==> src/rtl/prog_loader.sv <==
// prog_loader: streams a headered byte image into instruction memory while holding the CPU halted
module prog_loader #(
   parameter int ADDR_W = 10
) (
   input  logic              clk1,
   input  logic              rst,
   input  logic              start,
   input  logic [7:0]        in_data,
   input  logic              in_valid,
   output logic              in_ready,
   output logic              mem_we,
   output logic [ADDR_W-1:0] mem_addr,
   output logic [31:0]       mem_wdata,
   output logic              cpu_halt,
   output logic [ADDR_W-1:0] pc_init,
   output logic              done,
   output logic [31:0]       checksum
);
   typedef enum logic [1:0] {IDLE, HDR, DATA, DONE} state_t;
   state_t state, state_nx;
   logic [1:0]  byte_cnt;
   logic [23:0] shift;
   logic [15:0] word_cnt;
   logic        acc, last, idle_like;
   logic [31:0] word;
   assign idle_like = state == IDLE || state == DONE;
   assign in_ready  = state == HDR || state == DATA;
   assign cpu_halt  = state != DONE;
   assign acc       = in_valid && in_ready;
   assign last      = acc && byte_cnt == 2'd3;
   assign word      = {shift, in_data};
   // state register
   always_ff @(posedge clk1 or posedge rst)
      if (rst) state <= IDLE;
      else     state <= state_nx;
   // next state: a word completes on its 4th accepted byte
   always_comb begin
      state_nx = state;
      state_nx = idle_like ? (start ? HDR : state) :
                 !last ? state :
                 state == HDR ? (word[15:0] == 16'd0 ? DONE : DATA) :
                 (word_cnt == 16'd1 ? DONE : DATA);
   end
   // byte assembly, header capture, write strobe, address and checksum tracking
   always_ff @(posedge clk1 or posedge rst)
      if (rst) begin
         byte_cnt  <= '0;
         shift     <= '0;
         word_cnt  <= '0;
         mem_we    <= 1'b0;
         mem_addr  <= '0;
         mem_wdata <= '0;
         pc_init   <= '0;
         done      <= 1'b0;
         checksum  <= '0;
      end else begin
         mem_we <= state == DATA && last;
         done   <= state_nx == DONE && state != DONE;
         if (mem_we) mem_addr <= mem_addr + 1'b1;
         if (idle_like && start) begin
            byte_cnt <= '0;
            word_cnt <= '0;
            checksum <= '0;
         end else if (acc) begin
            byte_cnt <= byte_cnt + 1'b1;
            shift    <= {shift[15:0], in_data};
            if (last && state == HDR) begin
               mem_addr <= ADDR_W'(word[31:16]);
               pc_init  <= ADDR_W'(word[31:16]);
               word_cnt <= word[15:0];
            end
            if (last && state == DATA) begin
               mem_wdata <= word;
               checksum  <= checksum ^ word;
               word_cnt  <= word_cnt - 1'b1;
            end
         end
      end
endmodule

==> config.mk <==
export PLATFORM = ihp-sg13g2
export DESIGN_NAME = prog_loader
export DESIGN_NICKNAME = d
export VERILOG_FILES = /design/src/rtl/prog_loader.sv
export SDC_FILE = /design/constraint.sdc
export NUM_CORES = 1
export LEC_CHECK = 0
export CAP_MARGIN = 20
export CORE_MARGIN = 22
export CORE_UTILIZATION = 65
export CTS_CLUSTER_DIAMETER = 120
export DETAILED_ROUTE_END_ITERATION = 7
export DONT_BUFFER_PORTS = 1
export PLACE_DENSITY = 0.86
export SLEW_MARGIN = 5
export SYNTH_ARGS = -nofsm -noshare
export SYNTH_HDL_FRONTEND = slang
export SYNTH_SLANG_ARGS = --single-unit
==> constraint.sdc <==
create_clock -name clk1 -period 8.2 [get_ports clk1]
set_input_delay 1.64 -clock clk1 [delete_from_list [all_inputs] [get_ports clk1]]
set_output_delay 1.64 -clock clk1 [all_outputs]
set_load 0.1 [all_outputs]
Yosys cells after proc, flatten, opt, wreduce, memory -nomap -nowiden --
Index checks and enable logic that the tools add are counted.
Cells by class: $add $sub $neg 3, multipliers 0, div/mod/pow operators 0, $lt $le $gt $ge 0, equality and inequality tests 7, shifts and indexed selects 0, muxes and demuxes 19, bitwise logic cells 2, reductions and logical operators 18
Operator list (count):
- 2-to-1 mux 32 bit | 3
- 2-to-1 mux 16 bit | 4
- 2-to-1 mux 10 bit | 4
- bitwise XOR 32 bit | 1
- == test 16 x 1 -> 1 bit (second input constant) | 1
- logical NOT 16 bit | 1
- subtractor 16 x 1 -> 16 bit (second input constant) | 1
- adder 10 x 1 -> 10 bit (second input constant) | 1
- 2-to-1 mux 2 bit | 5
- == test 2 bit (second input constant) | 4
- logical AND 1 bit | 6
- AND reduction 2 bit | 3
- AND reduction 3 bit | 2
- nonzero test 2 bit | 2
- 2-to-1 mux 1 bit | 3
- nonzero test 3 bit | 1
- adder 2 x 1 -> 2 bit (second input constant) | 1
- == test 2 x 1 -> 1 bit (second input constant) | 1
- logical NOT 2 bit | 1
- logical OR 1 bit | 2
- inequality test 2 bit (second input constant) | 1
- inverter 1 bit | 1
Storage, ports and cells: register bits 130, bits in latches 0, memory bits (writable) 0, memory bits (read-only) 0, input bits 12, memories kept 0

Longest topological paths before layout --
Gate-level depths: netlist of the first run.
depth in word-level cells 9, mapped depth 8, mapped depth without buffers 6

Worst setup path after synthesis of the first run --
OpenSTA, ideal clock, no wires.
path kind flip-flop to output port, from reg state[0], to out in_ready, arrival time 0.909 ns, required time 6.560 ns, setup slack 5.651 ns, cell stages (with the launch flop) 5, path buffers 2, path through dfrbpq_1 -> buf_16 -> nand2b_1 -> buf_4 -> nand2_1
Between the ends: longest elaborated chain between the ends 2, elaborated cells on any way between the ends 3
RTL lines:
- start: declaration | line 20 | state_t state, state_nx;
- start signal: assignment | line 35 | else state <= state_nx;
- == test 2 x 1 -> 1 bit or == test 2 bit (tied branches) | line 27 | assign in_ready = state == HDR || state == DATA;
- logical OR 1 bit (*) | line 27
- end: declaration | line 10 | output logic in_ready,
Every way passes the cells marked *; elsewhere a longest branch is shown, timed or not.

Final worst setup path of the first run --
Ends and elaborated chain as after synthesis.

==> results.toml, run 1 <==
[setup_path]
path_cells = "nand2b_1, nand2_1"
cp_num_buf_inv = 0
required_ps = 6560
cp_top_family = "simple AND/OR/NAND/NOR gates"
path_max_fanout = 7
crit_path_max_incr_delay_ps = 550
arrival_ps = 1400
path_class = "reg2out"
cp-start-kind = "flip-flop"
crit_path_end_kind = "primary output"
critPathSlowestCell = "nand2_1"

[yosys]
ys_ff_latch = 130
netlist_instances = 549
yosys.cell_types.count = 33
postSynthAreaPerCell_um2 = 19.0
synth_area_um2 = 10400
syn_nets = 561
synth_top_flop_cell = "dfrbpq_1"
yosysWarnings = 1
ys_seq_area_frac = 0.610

[power]
switching_share = 0.390
power_density_nw_per_um2 = 241
power_leakage_nw = 357
seqPwrFrac = 0.678
power.share.clock = 0.171
combPwrFrac = 0.151
switchingPower_w = 0.00107
p_int_w = 0.00166
vdd_ir_drop_max_mv = 2.29

[detailed_routing]
routed-wl-metal3_mm = 8.98
wl_metal4_um = 799
drcViolationCount = 0
firstDrtPassIters = 5
dr_total_vias = 4278
detail-route-antenna-nets = 0
wire_per_inst_um = 32.8
avgViaCountPerCell = 6.92
drt_iter0_markers = 259
totalWireLength_mm = 20.3
top_layer = "Metal5"
wl_metal2_mm = 10.4

[finish]
drive_above_1_share = 0.0890
layout_commonest_cell = "dfrbpq_1"
fin_nets = 630
antenna_cells = 0
area_delta_synth_final_pct = 8.34
final_cell_mix = "dfrbpq_1 (130), o21ai_1 (76), nand2_1 (59)"
fin_util = 0.718

[run]
drv_cap = 0

[placement]
portBuffers = 0
gp_congestion = 0.536
place.detailed.hpwl_mm = 14.9

[grt]
grt_remaining_overflow = 0
grt_max_degree = 17
grt_pass1_wl_mm = 31.0
track_usage = 0.0946
grt_pass1_vias = 4281
antenna_found_initial = 0

[die]
rows = 33
tap_cells = 0
num_io_pins = 100
die_w_um = 171
coreArea_um2 = 15700
fp.dieH_um = 171
die_area_um2 = 29100
start_util = 0.663

[cts]
htreeDepth = 5
clkLatencyLatePin_ps = 430
cts_resized = 0
cts_tree = "built"
clk_pin_slew_ps = 40
cts_buffer_depth = 3
cts.hold.buffers_added = 0
cts_num_sinks = 130
root_buffer = "buf_4"
cts_setup_buffers = 0
cts_made_buffers = 49

[run_status]
violations = "max-fanout violations"
outcome = "complete, but fails checks"

[sta]
clock.fmax_mhz = 329
tightest_slew_ps = 599
drv_fanout = 1
timing.final.crit_share = 0.371
setup_viol = 0
slew_viol_final = 0
tns_ps = 0
timing.final.crit_period_ps = 3040
hold_viol = 0
slew_headroom = 0.761
finClkSkew_ps = 6.80
rsz0062_at_grt = "false"
holdWs_ps = 309

[worst_hold_path]
hp-class = "reg2reg"
## cells in the mapped netlist, drive strengths merged (2+ instances only)
| cell type | n | area, µm² |
|---|---|---|
| xor2 | 37 | 537 |
| nand2b | 5 | 45.4 |
| a21oi | 18 | 163 |
| or2 | 4 | 36.3 |
| buf | 30 | 345 |
| xnor2 | 5 | 72.6 |
| o21ai | 76 | 689 |
| a22oi | 9 | 97.6 |
| nand2 | 61 | 450 |
| mux2 | 25 | 454 |
| a21o | 2 | 25.4 |
| and2 | 2 | 18.1 |
| nand3b | 6 | 76.2 |
| and3 | 2 | 25.4 |
| nand4 | 3 | 32.7 |
| nor3 | 3 | 27.2 |
| nor2b | 4 | 36.3 |
| dfrbpq | 130 | 6370 |
| or4 | 4 | 58.1 |
| nor4 | 8 | 109 |
| nor2 | 50 | 367 |
| nand3 | 9 | 81.6 |
| inv | 54 | 296 |
## cell families after synthesis
group / synth area share
buffers and inverters: 0.0614
flip-flops: 0.610
multiplexers: 0.0435
AND/OR/NAND/NOR: 0.132
AO/OA/AOI/OAI: 0.0949
XOR/XNOR: 0.0584
## flip-flops by register name, summed over array words and instances, names as in the netlist
signal,cells
mem_wdata,32
byte_cnt,2
word_cnt,16
pc_init,10
state,2
done,1
mem_we,1
checksum,32
mem_addr,10
shift,24
## layer usage
metal   track usage  up-vias
Metal1            -     2046
Metal2        0.238     2080
Metal3        0.148      148
Metal4      0.00314        4
Metal5            0        -
## area by class of cell
type,instances,area [µm²]
inverters,54,296
flip-flops and latches,130,6370
clock buffers,49,856
multi-input cells,335,3430
fillers,628,4440
repair buffers,48,348
clock inverters,2,10.9
## worst min-delay path: cells and delay by family, from the launching register on
family	cells	cell delay [ps]
AOI/OAI and AO/OA	1	50
DFF	1	190
and+or+nand+nor	1	30
## metrics by stage
step	instances	instance area, µm²	power (W)	worst slack, ps
5_1_grt	618	11300	0.00283	5070
2_1_floorplan	549	10400	0.00215	4130
3_5_place_dp	567	10400	0.00226	4820
4_1_cts	618	11300	0.00273	5140
6_report	618	11300	0.00273	5160
3_3_place_gp	567	10400	0.00224	4890
## final timing paths
path / slack [ps] / end / startpoint / depth (start not counted)
hold / removal: 310 / byte_cnt[1] / byte_cnt[1] / 2
setup / recovery: 5160 / in_ready / state[0] / 2
max in group asynchronous: 5410 / pc_init[1] / rst / 6
hold reg to reg: 310 / byte_cnt[1] / byte_cnt[1] / 2
min in group asynchronous: 1500 / checksum[17] / rst / 1
setup reg to reg: 5990 / checksum[28] / state[1] / 12
## power by group through the flow
stage               clock network, W  registers (W)  logic (W)
CTS                         0.000469        0.00186   0.000406
global placement                   0        0.00186   0.000382
finish                      0.000467        0.00185   0.000411
floorplan                          0        0.00179   0.000356
global route                0.000500        0.00188   0.000452
detailed placement                 0        0.00187   0.000398
Power figures use the tool's default switching activity.
==> run 2, diff against run 1 <==
- CORE_UTILIZATION: 65 -> 61
- PLACE_DENSITY: 0.86 -> 0.81
- clock period: 8.2 -> 3.2 ns (I/O delays scaled with it)
==> results.toml, run 2 (same netlist as run 1, synthesis figures left out) <==
[run_status]
outcome = "complete, but fails checks"
violations = "max-fanout violations"

[sta]
holdWs_ps = 308
timing.final.crit_period_ps = 2170
rsz0062_at_grt = "false"
drv_fanout = 1
hold_viol = 0
setup_viol = 0
slew_viol_final = 0
finClkSkew_ps = 10.8
timing.final.crit_share = 0.678
tns_ps = 0
slew_headroom = 0.764
tightest_slew_ps = 593
clock.fmax_mhz = 461
setup_slack_ps = 1030

[power]
p_int_w = 0.00427
switching_share = 0.389
combPwrFrac = 0.150
power.share.clock = 0.172
seqPwrFrac = 0.678
power_leakage_nw = 415
switchingPower_w = 0.00272
p_total_w = 0.00699
power_density_nw_per_um2 = 615
vdd_ir_drop_max_mv = 9.61

[finish]
area_delta_synth_final_pct = 8.76
antenna_cells = 0
drive_above_1_share = 0.0881
fin_nets = 636
final_cell_mix = "dfrbpq_1 (130), o21ai_1 (76), nand2_1 (59)"
layout_commonest_cell = "dfrbpq_1"
reg.largest.list = "checksum x32, mem_wdata x32, shift x24"
fill_cells = 736

[cts]
cts_buffer_depth = 3
root_buffer = "buf_4"
htreeDepth = 5
clk_pin_slew_ps = 40
cts_resized = 0
clkLatencyLatePin_ps = 420
cts_setup_buffers = 0
cts_made_buffers = 49
cts_tree = "built"
cts.hold.buffers_added = 0
cts_num_sinks = 130

[grt]
track_usage = 0.0879
grt_pass1_vias = 4275
busiest_layer = "Metal2"
grt_max_degree = 17
antenna_found_initial = 0
grt_use_metal4 = 0.00223
grt_remaining_overflow = 0
metal3_usage = 0.141
grt_pass1_wl_mm = 30.7
grt_util_metal2 = 0.217

[setup_path]
path_max_fanout = 8
crit_path_end_kind = "primary output"
arrival_ps = 1530
required_ps = 2560
cp-start-kind = "flip-flop"
path_class = "reg2out"

[die]
fp.dieH_um = 175
rows = 34
die_w_um = 175
num_io_pins = 100
die_area_um2 = 30600
coreArea_um2 = 16800
start_util = 0.622
tap_cells = 0

[placement]
dp_slack_ps = 1130
place.detailed.hpwl_mm = 14.8
portBuffers = 0
gp_congestion = 0.540

[detailed_routing]
firstDrtPassIters = 4
drt_iter0_markers = 216
detail-route-antenna-nets = 0
dr_total_vias = 4144
wire_per_inst_um = 31.6
avgViaCountPerCell = 6.64
totalWireLength_mm = 19.7
drcViolationCount = 0

[worst_hold_path]
hp-class = "reg2reg"

[run]
drv_cap = 0
==> run 2: changes by cell type in the layout (fill, tap and decap cells not counted), sizes merged <==
| cell | delta |
|---|---|
| buf | +6 |
==> run 2: per-stage QoR <==
step | area, µm² | cells | util
3_5_place_dp | 10500 | 573 | 0.625
6_report | 11400 | 624 | 0.677
2_1_floorplan | 10400 | 549 | -
3_3_place_gp | 10500 | 573 | 0.625
5_1_grt | 11400 | 624 | 0.677
4_1_cts | 11400 | 624 | 0.677
==> run 2: power groups by stage <==
stage | clock network [W] | logic (W) | registers [W]
finish | 0.00120 | 0.00105 | 0.00474
global route | 0.00128 | 0.00116 | 0.00481
CTS | 0.00120 | 0.00104 | 0.00476
detailed placement | 0 | 0.00103 | 0.00478
global placement | 0 | 0.000990 | 0.00476
floorplan | 0 | 0.000913 | 0.00459
==> run 2: cell type report <==
| type | count | area (µm²) | share of cell area |
|---|---|---|---|
| clock buffers | 49 | 856 | 0.0754 |
| clock inverters | 2 | 10.9 | 0.000959 |
| inverters | 54 | 296 | 0.0261 |
| multi-input cells | 335 | 3430 | 0.302 |
| flip-flops and latches | 130 | 6370 | 0.561 |
| repair buffers | 54 | 392 | 0.0345 |
==> run 2: per-layer routing <==
metal / wire (µm) / share of wire
Metal5: 0 / 0
Metal4: 862 / 0.044
Metal3: 9110 / 0.46
Metal2: 9730 / 0.49
==> run 2: path summary, 6_finish.rpt <==
check | end | from | slack, ps | depth (start not counted)
min in group asynchronous | mem_wdata[12] | rst | 520 | 1
max in group asynchronous | state[1] | rst | 1880 | 5
max | in_ready | state[0] | 1030 | 3
min reg2reg | word_cnt[13] | word_cnt[13] | 310 | 2
min | word_cnt[13] | word_cnt[13] | 310 | 2
max reg2reg | checksum[22] | state[1] | 1360 | 10
==> run 2: worst max-delay path: stages (launching register included) <==
cell and delay (ps):
dfrbpq_1 210, buf_1 170, nand2b_1 200, nand2_1 540
